===== config.mk =====
export PLATFORM = asap7
export DESIGN_NAME = line_eval
export DESIGN_NICKNAME = d
export VERILOG_FILES = /design/src/rtl/tictactoe_pkg.sv /design/src/rtl/line_eval.sv
export SDC_FILE = /design/constraint.sdc
export NUM_CORES = 1
export LEC_CHECK = 0
export ABC_AREA = 1
export BUFFER_PORTS_ARGS = -buffer_cell BUFx2_ASAP7_75t_R
export CAP_MARGIN = 20
export CORE_UTILIZATION = 45
export CORNER = BC
export DETAILED_ROUTE_END_ITERATION = 8
export GPL_ROUTABILITY_DRIVEN = 0
export MAX_ROUTING_LAYER = M5
export PLACE_DENSITY_LB_ADDON = 0.12
export SETUP_SLACK_MARGIN = 5.0
export SLEW_MARGIN = 0
export SYNTH_ARGS = -nofsm -noshare
export SYNTH_HDL_FRONTEND = slang
export SYNTH_SLANG_ARGS = --single-unit

===== constraint.sdc =====
# times in ps, capacitances in fF
create_clock -name vclk -period 230
set_input_delay 34.5 -clock vclk [all_inputs]
set_output_delay 34.5 -clock vclk [all_outputs]
set_load 1 [all_outputs]

===== src/rtl/tictactoe_pkg.sv =====
// Shared tic-tac-toe definitions: cell and winner codes, FSM states and the line table.
// The move validator uses the same LINES table, so keep the row/column/diagonal order stable.
package tictactoe_pkg;

  localparam int NUM_CELLS = 9;
  localparam int NUM_LINES = 8;

  typedef enum logic [1:0] {
    CELL_EMPTY   = 2'd0,
    CELL_X       = 2'd1,
    CELL_O       = 2'd2,
    CELL_INVALID = 2'd3
  } cell_t;

  typedef enum logic [1:0] {
    WIN_NONE = 2'd0,
    WIN_X    = 2'd1,
    WIN_O    = 2'd2
  } win_t;

  typedef enum logic [2:0] {
    ST_IDLE,
    ST_READ,
    ST_CAPT,
    ST_EVAL,
    ST_DONE
  } state_t;

  // Rows, then columns, then the two diagonals (row-major cell numbering).
  localparam logic [3:0] LINES [NUM_LINES][3] = '{
    '{4'd0, 4'd1, 4'd2},
    '{4'd3, 4'd4, 4'd5},
    '{4'd6, 4'd7, 4'd8},
    '{4'd0, 4'd3, 4'd6},
    '{4'd1, 4'd4, 4'd7},
    '{4'd2, 4'd5, 4'd8},
    '{4'd0, 4'd4, 4'd8},
    '{4'd2, 4'd4, 4'd6}
  };

endpackage


===== src/rtl/line_eval.sv =====
// Combinational evaluation of all 8 lines over the 9 decoded cells.
// Zero latency; no flow control.
module line_eval
  import tictactoe_pkg::*;
(
  input  logic [2*NUM_CELLS-1:0] cells,
  output logic                   x_line,
  output logic                   o_line,
  output logic                   any_empty,
  output logic                   any_invalid,
  output logic [NUM_CELLS-1:0]   win_mask
);

  logic [1:0] c0, c1, c2;

  always_comb begin
    x_line      = 1'b0;
    o_line      = 1'b0;
    any_empty   = 1'b0;
    any_invalid = 1'b0;
    win_mask    = '0;
    c0          = CELL_EMPTY;
    c1          = CELL_EMPTY;
    c2          = CELL_EMPTY;

    for (int i = 0; i < NUM_CELLS; i++) begin
      if (cells[2*i +: 2] == CELL_EMPTY)   any_empty   = 1'b1;
      if (cells[2*i +: 2] == CELL_INVALID) any_invalid = 1'b1;
    end

    for (int l = 0; l < NUM_LINES; l++) begin
      c0 = cells[2*LINES[l][0] +: 2];
      c1 = cells[2*LINES[l][1] +: 2];
      c2 = cells[2*LINES[l][2] +: 2];
      if (c0 == CELL_X && c1 == CELL_X && c2 == CELL_X) x_line = 1'b1;
      if (c0 == CELL_O && c1 == CELL_O && c2 == CELL_O) o_line = 1'b1;
      // A line owned by either player contributes; error masking is done by the caller.
      if ((c0 == CELL_X || c0 == CELL_O) && c0 == c1 && c1 == c2) begin
        win_mask[LINES[l][0]] = 1'b1;
        win_mask[LINES[l][1]] = 1'b1;
        win_mask[LINES[l][2]] = 1'b1;
      end
    end
  end

endmodule


===== asap7_excerpts/config.mk =====
# From asap7/config.mk (excerpt)
# A value set with ?= is a default, which the design's own settings replace.
export DONT_USE_CELLS          = *x1p*_ASAP7* *xp*_ASAP7*
export DONT_USE_CELLS          += SDF* ICG*
export MIN_ROUTING_LAYER       ?= M2
export MIN_CLK_ROUTING_LAYER   ?= M4
export MAX_ROUTING_LAYER       ?= M7

===== asap7_excerpts/tech.lef =====
# From asap7/lef/asap7_tech_1x_201209.lef (excerpt)
LAYER M1
  TYPE ROUTING ;
  DIRECTION VERTICAL ;
  PITCH 0.036 ;
  WIDTH 0.018 ;
END M1
LAYER M2
  TYPE ROUTING ;
  DIRECTION HORIZONTAL ;
  WIDTH 0.018 ;
  PITCH 0.045 0.036 ;
END M2
LAYER M3
  TYPE ROUTING ;
  DIRECTION VERTICAL ;
  PITCH 0.036 ;
  WIDTH 0.018 ;
END M3
LAYER M4
  TYPE ROUTING ;
  DIRECTION HORIZONTAL ;
  PITCH 0.048 ;
  WIDTH 0.024 ;
END M4
LAYER M5
  TYPE ROUTING ;
  DIRECTION VERTICAL ;
  PITCH 0.048 ;
  WIDTH 0.024 ;
END M5
LAYER M6
  TYPE ROUTING ;
  DIRECTION HORIZONTAL ;
  PITCH 0.064 ;
  WIDTH 0.032 ;
END M6
LAYER M7
  TYPE ROUTING ;
  DIRECTION VERTICAL ;
  PITCH 0.064 ;
  WIDTH 0.032 ;
  TYPE ROUTING ;
  DIRECTION VERTICAL ;
END M7
# From asap7/lef/asap7sc7p5t_28_R_1x_220121a.lef (excerpt)
SITE asap7sc7p5t
  CLASS CORE ;
  SIZE 0.054 BY 0.270 ;
END asap7sc7p5t

===== asap7_excerpts/setRC.tcl =====
# From asap7/setRC.tcl (excerpt)
# Resistance in kohm and capacitance in fF, per um of wire. Final timing uses extracted values instead.
set_layer_rc -layer M2 -resistance 4.62311E-02 -capacitance 1.84542E-01
set_layer_rc -layer M3 -resistance 3.63251E-02 -capacitance 1.53955E-01
set_layer_rc -layer M4 -resistance 2.03083E-02 -capacitance 1.89434E-01
set_layer_rc -layer M5 -resistance 1.93005E-02 -capacitance 1.71593E-01
set_layer_rc -layer M6 -resistance 1.18619E-02 -capacitance 1.76146E-01
set_layer_rc -layer M7 -resistance 1.25311E-02 -capacitance 1.47030E-01
set_wire_rc -signal -resistance 3.23151E-02 -capacitance 1.73323E-01
set_wire_rc -clock -resistance 5.13971E-02 -capacitance 1.44549E-01

===== asap7_excerpts/cells.lib =====
/* Excerpt of the cell library that the flow read, with its values unchanged. Cells: for some kinds
   of gate, the type with the most total area after synthesis (run 1). It also covers part of the
   worst setup path after synthesis (run 1). Delay tables are given for some arcs of that path, cut
   to the rows and columns near its slews and loads. Further tables are examples, with their first
   few index points only. All files have the units and conditions of the first. Everything else is
   left out. */
/* asap7/lib/NLDM/asap7sc7p5t_INVBUF_RVT_FF_nldm_220122.lib.gz */
library (asap7sc7p5t_INVBUF_RVT_FF_nldm_211120) {
  delay_model : table_lookup;
  capacitive_load_unit (1,ff);
  leakage_power_unit : "1pW";
  time_unit : "1ps";
  voltage_unit : "1V";
  nom_temperature : 0;
  nom_voltage : 0.77;
  operating_conditions (PVT_0P77V_0C) {
    process : 1;
    temperature : 0;
    voltage : 0.77;
  }
  lu_table_template (delay_template_7x7_x1) {
    variable_1 : input_net_transition;
    variable_2 : total_output_net_capacitance;
  }
  cell (BUFx6f_ASAP7_75t_R) {
    area : 0.1458;
    pin (Y) {
      direction : output;
      function : "A";
      timing () {
        related_pin : "A";
        timing_sense : positive_unate;
        timing_type : combinational;
        cell_fall (delay_template_7x7_x1) {
          index_1 ("5, 10");
          index_2 ("5.76, 11.52");
          values ( \
            "13.293, 16.0337", \
            "14.9841, 17.745" \
          );
        }
      }
    }
    pin (A) {
      direction : input;
      capacitance : 1.33316;
    }
  }
  cell (INVx1_ASAP7_75t_R) {
    area : 0.04374;
    leakage_power () {
      value : 32.6162;
    }
    pin (Y) {
      direction : output;
      function : "!A";
    }
    pin (A) {
      direction : input;
      capacitance : 0.683716;
    }
  }
  cell (INVx5_ASAP7_75t_R) {
    area : 0.10206;
    pin (Y) {
      direction : output;
      function : "!A";
      timing () {
        related_pin : "A";
        timing_sense : negative_unate;
        timing_type : combinational;
        cell_rise (delay_template_7x7_x1) {
          index_1 ("10, 20, 40");
          index_2 ("2.88, 5.76");
          values ( \
            "5.95016, 7.91316", \
            "7.76345, 10.3755", \
            "10.2751, 13.7184" \
          );
        }
      }
    }
    pin (A) {
      direction : input;
      capacitance : 3.22842;
    }
  }
}
/* asap7/lib/NLDM/asap7sc7p5t_OA_RVT_FF_nldm_211120.lib.gz */
library (asap7sc7p5t_OA_RVT_FF_nldm_211120) {
  cell (OA21x2_ASAP7_75t_R) {
    area : 0.10206;
    leakage_power () {
      value : 118.393;
    }
    pin (Y) {
      direction : output;
      function : "(A1 * B) + (A2 * B)";
    }
    pin (A1) {
      direction : input;
      capacitance : 0.618357;
    }
    pin (A2) {
      direction : input;
      capacitance : 0.64849;
    }
    pin (B) {
      direction : input;
      capacitance : 0.636321;
    }
  }
}
/* asap7/lib/NLDM/asap7sc7p5t_SIMPLE_RVT_FF_nldm_211120.lib.gz */
library (asap7sc7p5t_SIMPLE_RVT_FF_nldm_250407) {
  lu_table_template (delay_template_7x7) {
    variable_1 : input_net_transition;
    variable_2 : total_output_net_capacitance;
  }
  power_lut_template (power_template_7x7) {
    variable_1 : input_transition_time;
    variable_2 : total_output_net_capacitance;
  }
  cell (NAND2x1_ASAP7_75t_R) {
    area : 0.08748;
    cell_leakage_power : 73.0228;
    leakage_power () {
      value : 73.0228;
    }
    pin (Y) {
      direction : output;
      function : "(!A) + (!B)";
    }
    pin (A) {
      direction : input;
      capacitance : 1.07898;
    }
    pin (B) {
      direction : input;
      capacitance : 1.08055;
    }
  }
  cell (NAND2x2_ASAP7_75t_R) {
    area : 0.1458;
    pin (Y) {
      direction : output;
      function : "(!A) + (!B)";
      timing () {
        related_pin : "B";
        timing_sense : negative_unate;
        timing_type : combinational;
        cell_fall (delay_template_7x7) {
          index_1 ("5, 10, 20");
          index_2 ("2.88, 5.76");
          values ( \
            "6.74077, 9.7204", \
            "8.18775, 11.2237", \
            "10.1078, 13.9841" \
          );
        }
      }
    }
    pin (A) {
      direction : input;
      capacitance : 2.09909;
    }
    pin (B) {
      direction : input;
      capacitance : 2.22176;
    }
  }
  cell (NOR2x1_ASAP7_75t_R) {
    area : 0.08748;
    cell_leakage_power : 45.8729;
    leakage_power () {
      value : 45.8729;
    }
    pin (Y) {
      direction : output;
      function : "(!A * !B)";
      timing () {
        related_pin : "A";
        timing_sense : negative_unate;
        timing_type : combinational;
        cell_fall (delay_template_7x7) {
          index_1 ("10, 20");
          index_2 ("0.72, 1.44");
          values ( \
            "8.47459, 10.2766", \
            "10.7685, 13.0528" \
          );
        }
      }
      internal_power () {
        related_pin : "B";
        rise_power (power_template_7x7) {
          index_1 ("5, 10, 20");
          index_2 ("0.72, 1.44");
          values ( \
            "0.582777, 0.596245", \
            "0.567803, 0.578972", \
            "0.565157, 0.570824" \
          );
        }
      }
    }
    pin (A) {
      direction : input;
      capacitance : 1.08944;
    }
    pin (B) {
      direction : input;
      capacitance : 1.10419;
    }
  }
  cell (XNOR2x2_ASAP7_75t_R) {
    area : 0.16038;
    cell_leakage_power : 154.365;
    leakage_power () {
      value : 154.365;
    }
    pin (Y) {
      direction : output;
      function : "(A * B) + (!A * !B)";
    }
    pin (A) {
      direction : input;
      capacitance : 1.08224;
    }
    pin (B) {
      direction : input;
      capacitance : 1.01434;
    }
  }
}

== The excerpt's cells in the synthesized netlist (run 1) ==
{| class="wikitable"
|+ Cells by type
! cell !! count !! area of all instances (um^2)
|-
| NOR2x1 || 36 || 3.149
|-
| NAND2x1 || 33 || 2.887
|-
| XNOR2x2 || 8 || 1.283
|-
| INVx1 || 22 || 0.962
|-
| OA21x2 || 7 || 0.714
|-
| NAND2x2 || 3 || 0.437
|-
| BUFx6f || 2 || 0.292
|-
| INVx5 || 1 || 0.102
|-
| types not in the excerpt (12) || 39 || 4.972
|-
| all cells || 151 || 14.799
|}

== Worst setup path after synthesis (run 1), arc by arc ==
Ideal clock, no wire load.

* Kind: input-to-output
* Arrival at the input port: 34.5 ps

{| class="wikitable"
|+ Arcs
! cell !! pins !! edges !! input slew (ps) !! fanout !! load (fF) !! cell delay (ps)
|-
| BUFx6f || A -> Y || fall -> fall || 0.0 || 6 || 9.42 || 13.3
|-
| INVx5 || A -> Y || fall -> rise || 11.4 || 3 || 3.93 || 6.9
|-
| NAND2x2 || B -> Y || rise -> fall || 8.1 || 4 || 4.37 || 9.2
|-
| NOR2x1 || A -> Y || fall -> rise || 13.4 || 2 || 2.13 || 12.6
|-
| NOR2x1 || A -> Y || rise -> fall || 17.3 || 1 || 1.10 || 11.3
|-
| NOR2x1 || B -> Y || fall -> rise || 12.3 || 2 || 2.42 || 12.7
|-
| NOR2x1 || B -> Y || rise -> fall || 18.4 || 1 || 2.04 || 12.7
|-
| NAND2x2 || A -> Y || fall -> rise || 15.5 || 1 || 1.00 || 10.2
|}

* Data arrival time: 123.6 ps
* Data required time: 195.5 ps
* Slack: 71.9 ps

==> results of run 1 <==
==> routing by layer <==
metal / up-vias / GRT usage, % / part of all wire [%] / wire length, um
M1: 502 / - / - / -
M2: 569 / 13.2 / 41 / 110
M3: 45 / 12.0 / 47 / 126
M4: 18 / 0.561 / 5.2 / 14
M5: 0 / 1.50 / 5.6 / 15
M6: 0 / - / 0 / 0
M7: - / - / 0 / 0
==> stage by stage <==
| step | hold WS [ps] | total power, mW | util, % |
|---|---|---|---|
| 2_1_floorplan | 82.2 | 0.0700 | - |
| 3_3_place_gp | 115 | 0.0884 | 57.6 |
| 3_5_place_dp | 114 | 0.0888 | 57.6 |
| 4_1_cts | 115 | 0.0889 | 57.6 |
| 5_1_grt | 116 | 0.0922 | 57.6 |
| 6_report | 115 | 0.0881 | 57.6 |
==> cell families after synthesis <==
logic type	Yosys count
and+or+nand+nor	82
AOI/OAI and AO/OA	19
xor gates and xnor gates	16
buffers and inverters	34
==> worst min path at each step <==
stage	cells past startpoint	startpoint	end	slack, ps
after floorplan	2	cells[15]	any_invalid	82
after global placement	4	cells[4]	any_invalid	115
after detailed placement	4	cells[4]	any_invalid	114
after CTS	4	cells[4]	any_invalid	115
after global routing	4	cells[15]	any_invalid	116
final	4	cells[4]	any_invalid	115
==> critical path, cell delays in order <==
cell	delay, ps
BUFx2_ASAP7_75t_R	22
INVx4_ASAP7_75t_R	10
NAND2x2_ASAP7_75t_R	13
NOR2x1_ASAP7_75t_R	16
NOR2x1_ASAP7_75t_R	11
NOR2x1_ASAP7_75t_R	13
NOR2x1_ASAP7_75t_R	14
NAND2x2_ASAP7_75t_R	6
BUFx2_ASAP7_75t_R	14
==> synthesized netlist by cell type <==
library cell | instances | area share [%]
NOR2x1_ASAP7_75t_R | 36 | 21
NAND2x1_ASAP7_75t_R | 33 | 20
INVx1_ASAP7_75t_R | 22 | 6.5
XNOR2x2_ASAP7_75t_R | 8 | 8.7
XOR2x2_ASAP7_75t_R | 8 | 8.7
OA21x2_ASAP7_75t_R | 7 | 4.8
NAND3x1_ASAP7_75t_R | 6 | 6.5
AOI22x1_ASAP7_75t_R | 4 | 3.9
INVx2_ASAP7_75t_R | 4 | 1.6
OAI21x1_ASAP7_75t_R | 4 | 3.2
AND2x2_ASAP7_75t_R | 3 | 1.8
BUFx2_ASAP7_75t_R | 3 | 1.5
NAND2x2_ASAP7_75t_R | 3 | 3.0
AOI21x1_ASAP7_75t_R | 2 | 1.6
AOI221x1_ASAP7_75t_R | 2 | 2.8
BUFx6f_ASAP7_75t_R | 2 | 2.0
BUFx3_ASAP7_75t_R | 1 | 0.59
INVx4_ASAP7_75t_R | 1 | 0.59
INVx5_ASAP7_75t_R | 1 | 0.69
NOR2x2_ASAP7_75t_R | 1 | 0.99
==> layout make-up <==
class | count | area share, %
inverter | 28 | 7.86
tap | 40 | 6.62
multi-input combinational | 117 | 72.7
timing repair buffer | 31 | 12.8
==> where the power goes <==
group          internal (mW)  total (mW)  switching, mW
logic                 0.0408      0.0881         0.0473
registers                  0           0              0
clock network              0           0              0
total                 0.0408      0.0881         0.0473
==> metrics.log, run 1 <==
INFO  metric synth_area_per_cell = just under 0.1 um^2
INFO  metric vias_per_std_cell = 5.25
INFO  metric post_synth_xor_area_fraction = 17.3%
INFO  metric slew_viol_final = 0
INFO  metric achievable-frequency = 5230 MHz
INFO  metric synth_comb_area_leader = simple AND/OR/NAND/NOR gates
INFO  metric dp_hpwl = approximately 260 um
INFO  metric fillers = 200
INFO  metric synthAdderAreaFrac = 0%
INFO  metric vias_in_the_first_global_route = between 1,000 and 1,500
INFO  metric layout.clock_buffers = 0
INFO  metric place.detailed.instances = around 220
INFO  metric place_ws = approximately 38 ps
INFO  metric die_area = between 50 and 60 um^2
INFO  metric design.seq.count = 0
INFO  metric setup-tns-final = 0 ps
INFO  metric largest_net_degree_at_the_start_of_global_routing = 8
INFO  metric final-seq-area = 0 um^2
INFO  metric firstDrtPassIters = 2
INFO  metric post_synth_num_cell_types = 20
INFO  metric maxCapViolations = 0
INFO  metric initial_core_util = 48.3%
INFO  metric synth_compound_area_share = ~16%
INFO  metric hp-class = primary input to primary output
INFO  metric status = completed
INFO  metric core_region_area = a little over 30 um^2
INFO  metric syn2layout_area_growth = 19.1%
INFO  metric post_dp_cell_area = around 18 um^2
INFO  metric synthesis.area = roughly 15 um^2
INFO  metric rsz0062_at_grt = false
INFO  metric slew_headroom = between 80% and 90%
INFO  metric stdcell_count = roughly 220
INFO  metric finalCritPeriodShare = 83.2%
INFO  metric post-route-min-period = 191 ps
INFO  metric leakage_power = approximately 11 nW
INFO  metric crit_fanout = 6
INFO  metric globalRoute.totalOverflow = 0
INFO  metric cts.repair.resized = 0
INFO  metric nets = slightly below 200
INFO  metric yosys.area_share.simple = 53.0%
INFO  metric power.density = 5000 nW/um^2
INFO  metric cp-end-kind = primary output
INFO  metric routed-via-count = around 1,100
INFO  metric crit_end = win_mask[4]
INFO  metric cp.arrival = approximately 160 ps
INFO  metric post-route-worst-setup-slack = 38.7 ps
INFO  metric design.portCount = 31
INFO  metric mostFrequentLayoutCells = NOR2x1_ASAP7_75t_R (36), NAND2x1_ASAP7_75t_R (33), BUFx2_ASAP7_75t_R (31)
INFO  metric synth-seq-area-share = 0%
INFO  metric multi_input_gate_area_in_the_final_layout = between 10 and 15 um^2
INFO  metric hold_viol = 0
INFO  metric startpoint = cells[9]
INFO  metric netlist_instances = 151
INFO  metric fp-row-count = 20
INFO  metric setup_viol = 0
INFO  metric antenna_cells_inserted = 0
INFO  metric worstPathRequired = between 150 and 200 ps
INFO  metric stdcell_area = 17.6 um^2
INFO  metric final_common_cell = NOR2x1_ASAP7_75t_R
INFO  metric yosys_warnings = 1
INFO  metric die_width = 7.73 um
INFO  metric net_count_after_synthesis = around 170
INFO  metric grt_pass1_wl = 461 um
INFO  metric startpoint_type = primary input
INFO  metric drt_iter0_drc = 8
INFO  metric cts_hold_buffers = 0
INFO  metric grt_util_all_layers = under 10%
INFO  metric postCtsSetupRepairBufs = 0
INFO  metric io_buffers = 31
INFO  metric routed_wirelength = 267 um
INFO  metric drc = 0
INFO  metric routedWlPerCell = about 1.2 um
INFO  metric die_height = between 7 and 8 um
INFO  metric antenna_violating_nets_post_route = 0
INFO  metric max-vdd-ir-drop = 1.63 mV
INFO  metric tightest_slew = 34.5 ps
INFO  metric critical_path_class = primary input to primary output
INFO  metric drive_gt1_share = between 30% and 40%
Power figures use the tool's default switching activity.
==> inputs of run 2 (changes only) <==
==> constraint.sdc (replaced) <==
# times in ps, capacitances in fF
create_clock -name vclk -period 194
set_input_delay 29.1 -clock vclk [all_inputs]
set_output_delay 29.1 -clock vclk [all_outputs]
set_load 1 [all_outputs]
==> run 2 against run 1 <==
  * Final cell count stayed put
  * Sequential share of layout area unchanged
  * Largest cell class unchanged
  * Largest power group unchanged
  * Sequential cell count stayed put
  * Setup slack got worse by 26 ps
  * Combinational power up 19%
  * Hold slack lost 11 ps
  * Global-route usage unchanged
==> metrics.log, run 2 (synthesis gave the netlist of run 1 again) <==
INFO  metric status = completed
INFO  metric final_core_util = 57.6%
INFO  metric nets = a little under 200
INFO  metric drive_gt1_share = roughly two fifths
INFO  metric startpoint_type = primary input
INFO  metric switching_share = roughly 54%
INFO  metric cp.arrival = ~150 ps
INFO  metric crit_fanout = 4
INFO  metric final_common_cell = NOR2x1_ASAP7_75t_R
INFO  metric maxCapViolations = 0
INFO  metric drc = 0
INFO  metric p_switching = 0.0562 mW
INFO  metric place.detailed.instances = 216
INFO  metric share_comb_of_total_power = between 90% and 100%
INFO  metric globalRoute.totalOverflow = 0
INFO  metric cp-end-kind = primary output
INFO  metric place_ws = around 12 ps
INFO  metric antenna_violating_nets_post_route = 0
INFO  metric hold-path-endpoint = any_invalid
INFO  metric hp-class = primary input to primary output
INFO  metric worstPathRequired = around 160 ps
INFO  metric firstDrtPassIters = 2
INFO  metric intPower = 0.0483 mW
INFO  metric wl_m2 = approximately 110 um
INFO  metric largest_net_degree_at_the_start_of_global_routing = 8
INFO  metric start_point_of_the_worst_hold_path = cells[4]
INFO  metric dp_hpwl = 254 um
INFO  metric syn2layout_area_growth = 19.1%
INFO  metric post-route-worst-setup-slack = ~13 ps
INFO  metric tightest_slew = 34.4 ps
INFO  metric drt_iter0_drc = 5
INFO  metric max-vdd-ir-drop = about 1.9 mV
INFO  metric power.density = ~5900 nW/um^2
INFO  metric setup_viol = 0
INFO  metric routed_wirelength = between 200 and 300 um
INFO  metric grt_util_all_layers = ~7.4%
INFO  metric pwr-share-clk = 0%
INFO  metric io_buffers = 31
INFO  metric die_height = 7.73 um
INFO  metric sequentialPowerShare = 0%
INFO  metric initial_core_util = about half
INFO  metric layout.clock_buffers = 0
INFO  metric final-seq-area = 0 um^2
INFO  metric post-route-min-period = ~180 ps
INFO  metric stdcell_area = around 18 um^2
INFO  metric setup-tns-final = 0 ps
INFO  metric fp-row-count = 20
INFO  metric design.seq.count = 0
INFO  metric design.portCount = 31
INFO  metric critical_path_class = primary input to primary output
INFO  metric hold-worst-slack = between 100 and 150 ps
INFO  metric vias_per_std_cell = 5.32
INFO  metric leakage_power = 11.5 nW
INFO  metric cts_hold_buffers = 0
INFO  metric detailroute.wirelength.m4 = between 15 and 20 um
INFO  metric rsz0062_at_grt = false
INFO  metric antenna_cells_inserted = 0
INFO  metric die_width = 7.73 um
INFO  metric stdcell_count = 216
INFO  metric core_region_area = slightly above 30 um^2
INFO  metric die_area = approximately 60 um^2
INFO  metric detailroute.wirelength.m3 = 127 um
INFO  metric slew_headroom = 89.2%
INFO  metric cts.repair.resized = 0
INFO  metric post_dp_cell_area = roughly 18 um^2
INFO  metric mostFrequentLayoutCells = NOR2x1_ASAP7_75t_R (36), NAND2x1_ASAP7_75t_R (33), BUFx2_ASAP7_75t_R (31)
INFO  metric routed-via-count = roughly 1,100
INFO  metric grt_pass1_wl = around 460 um
INFO  metric hold_viol = 0
INFO  metric vias_in_the_first_global_route = between 1,000 and 1,500
INFO  metric post-layout-total-power = about 0.10 mW
INFO  metric achievable-frequency = 5510 MHz
INFO  metric slew_viol_final = 0
INFO  metric postCtsSetupRepairBufs = 0
INFO  metric routedWlPerCell = roughly 1.2 um
INFO  metric finalCritPeriodShare = a little over 90%
INFO  metric min_delay_path_depth = 4
==> run 2: worst max-delay path, stage by stage <==
cell                 delay [ps]
BUFx2_ASAP7_75t_R            16
INVx1_ASAP7_75t_R            13
NAND2x1_ASAP7_75t_R          12
INVx1_ASAP7_75t_R            13
NAND2x1_ASAP7_75t_R          12
INVx1_ASAP7_75t_R             9
OAI21x1_ASAP7_75t_R          14
NAND3x1_ASAP7_75t_R          17
BUFx2_ASAP7_75t_R            16
==> run 2: routing by layer <==
| metal | up-vias | track usage, % | part of all wire [%] |
|---|---|---|---|
| M5 | 0 | 1.50 | 5.6 |
| M1 | 502 | - | - |
| M2 | 578 | 12.8 | 40 |
| M3 | 51 | 12.2 | 48 |
| M7 | - | - | 0 |
| M4 | 18 | 0.771 | 6.4 |
| M6 | 0 | - | 0 |
==> run 2: area by class of cell <==
cell class / instances / area, um^2
fillers: 195 / 13.0
multi-input cells: 117 / 12.8
repair buffers: 31 / 2.26
inverters: 28 / 1.39
well taps: 40 / 1.17
==> run 2: worst max path at each step <==
stage | start | endpoint | slack (ps) | cells after the start
2_1_floorplan | cells[8] | win_mask[4] | 47 | 8
3_3_place_gp | cells[9] | win_mask[4] | 13 | 9
3_5_place_dp | cells[9] | win_mask[4] | 12 | 9
4_1_cts | cells[9] | win_mask[4] | 12 | 9
5_1_grt | cells[9] | win_mask[4] | 7 | 9
6_report | cells[5] | win_mask[8] | 13 | 9
==> run 2: power groups by stage <==
stage          Clock (mW)  Combinational, mW  Sequential, mW
2_1_floorplan           0             0.0830               0
3_3_place_gp            0              0.105               0
3_5_place_dp            0              0.105               0
4_1_cts                 0              0.105               0
5_1_grt                 0              0.109               0
6_report                0              0.105               0
==> inputs of run 3 (changes only) <==
--- a/config.mk
+++ b/config.mk
@@ -12,6 +12,7 @@
 export CORNER = BC
 export DETAILED_ROUTE_END_ITERATION = 8
 export GPL_ROUTABILITY_DRIVEN = 0
+export GPL_TIMING_DRIVEN = 0
 export MAX_ROUTING_LAYER = M5
 export PLACE_DENSITY_LB_ADDON = 0.12
 export SETUP_SLACK_MARGIN = 5.0
==> run 3 against run 2 <==
  * Sequential cell count is the same
  * Highest routed layer unchanged
  * Core utilization grew 0.52 points
  * Maximum frequency grew 1.3%
  * Critical path type unchanged
==> metrics.log, run 3 (synthesis gave the netlist of run 1 again) <==
INFO  metric status = completed
INFO  metric post-layout-total-power = about 0.11 mW
INFO  metric post-route-min-period = between 150 and 200 ps
INFO  metric slew_viol_final = 0
INFO  metric worst_path_dominant_cell_family = buffers and inverters
INFO  metric die_height = between 7 and 8 um
INFO  metric fp-row-count = 20
INFO  metric achievable-frequency = 5590 MHz
INFO  metric final_common_cell = NOR2x1_ASAP7_75t_R
INFO  metric start_point_of_the_worst_hold_path = cells[4]
INFO  metric vias_per_std_cell = 5.24
INFO  metric grt_pass1_wl = 467 um
INFO  metric critPathSlowestCell = NAND3x1_ASAP7_75t_R
INFO  metric cp-end-kind = primary output
INFO  metric drive_gt1_share = around two fifths
INFO  metric vias_in_the_first_global_route = between 1,000 and 1,500
INFO  metric grt_util_all_layers = 7.59%
INFO  metric die_width = between 7 and 8 um
INFO  metric drc = 0
INFO  metric hold_viol = 0
INFO  metric most_common_cell_on_crit_path = INVx1_ASAP7_75t_R
INFO  metric max_stage_delay = between 15 and 20 ps
INFO  metric crit_path_cell_trace = BUFx2, INVx1, NAND2x1, INVx1, NAND2x1, INVx1, OAI21x1, NAND3x1, BUFx2
INFO  metric cts.repair.resized = 0
INFO  metric slew_headroom = 89.6%
INFO  metric design.portCount = 31
INFO  metric final-seq-area = 0 um^2
INFO  metric cp.arrival = about 150 ps
INFO  metric cts_hold_buffers = 0
INFO  metric rsz0062_at_grt = false
INFO  metric setup_viol = 0
INFO  metric antenna_cells_inserted = 0
INFO  metric die_area = between 50 and 60 um^2
INFO  metric drt_iter0_drc = 2
INFO  metric core_region_area = 30.6 um^2
INFO  metric worstPathRequired = 165 ps
INFO  metric startpoint = cells[5]
INFO  metric firstDrtPassIters = 2
INFO  metric crit_fanout = 4
INFO  metric startpoint_type = primary input
INFO  metric routedWlPerCell = between 1 and 1.5 um
INFO  metric tightest_slew = about 33 ps
INFO  metric io_buffers = 25
INFO  metric routed-via-count = 1,132
INFO  metric nets = around 200
INFO  metric globalRoute.totalOverflow = 0
INFO  metric final_core_util = 58.1%
INFO  metric mostFrequentLayoutCells = NOR2x1_ASAP7_75t_R (36), NAND2x1_ASAP7_75t_R (33), BUFx2_ASAP7_75t_R (28)
INFO  metric power.density = between 5000 and 6000 nW/um^2
INFO  metric design.seq.count = 0
INFO  metric cp_num_buf_inv = 5
INFO  metric syn2layout_area_growth = 20.2%
INFO  metric initial_core_util = between 40% and 50%
INFO  metric largest_net_degree_at_the_start_of_global_routing = 8
INFO  metric maxCapViolations = 0
INFO  metric critical_path_class = primary input to primary output
INFO  metric antenna_violating_nets_post_route = 0
INFO  metric stdcell_area = roughly 18 um^2
INFO  metric routed_wirelength = 276 um
INFO  metric layout.clock_buffers = 0
INFO  metric postCtsSetupRepairBufs = 0
INFO  metric max-vdd-ir-drop = about 2.1 mV
INFO  metric finalCritPeriodShare = between 90% and 100%
INFO  metric dp_hpwl = 264 um
INFO  metric setup-tns-final = 0 ps
INFO  metric post_dp_cell_area = 17.8 um^2
INFO  metric leakage_power = ~12 nW
INFO  metric hp-class = primary input to primary output
-- run 3: metrics by stage --
step	setup WS [ps]	hold WS, ps	cells
2_1_floorplan	46.7	71.4	151
3_3_place_gp	14.2	104	216
3_5_place_dp	15.0	103	216
4_1_cts	14.7	104	216
5_1_grt	10.3	106	216
6_report	15.0	104	216
-- run 3: path summary, 6_finish.rpt --
kind | end | cells past startpoint
setup / recovery | win_mask[8] | 9
hold / removal | any_invalid | 4
-- run 3: power by group --
| group | internal [mW] | switching (mW) | leakage, nW |
|---|---|---|---|
| Clock | 0 | 0 | 0 |
| Combinational | 0.0497 | 0.0564 | 11.7 |
| Sequential | 0 | 0 | 0 |
| Total | 0.0497 | 0.0564 | 11.7 |
-- run 3: cell type report --
cell class                 instances  area, um^2
buffer                             6       0.598
timing repair buffer              25        1.82
inverter                          28        1.39
tap                               40        1.17
multi-input combinational        117        12.8
fill                             200        12.8
-- run 3: tightest hold or removal path, stage by stage --
cell and delay [ps]:
BUFx2_ASAP7_75t_R 15, AOI221x1_ASAP7_75t_R 11, NAND3x1_ASAP7_75t_R 6, BUFx2_ASAP7_75t_R 14
-- run 3: layer usage --
metal	routed length [um]	part of all wire, %	vias up	GRT usage (%)
M6	0	0	0	-
M5	16	5.8	0	1.57
M2	108	39	564	12.8
M3	134	49	48	12.7
M4	16	5.8	18	0.911
M1	-	-	502	-
M7	0	0	-	-
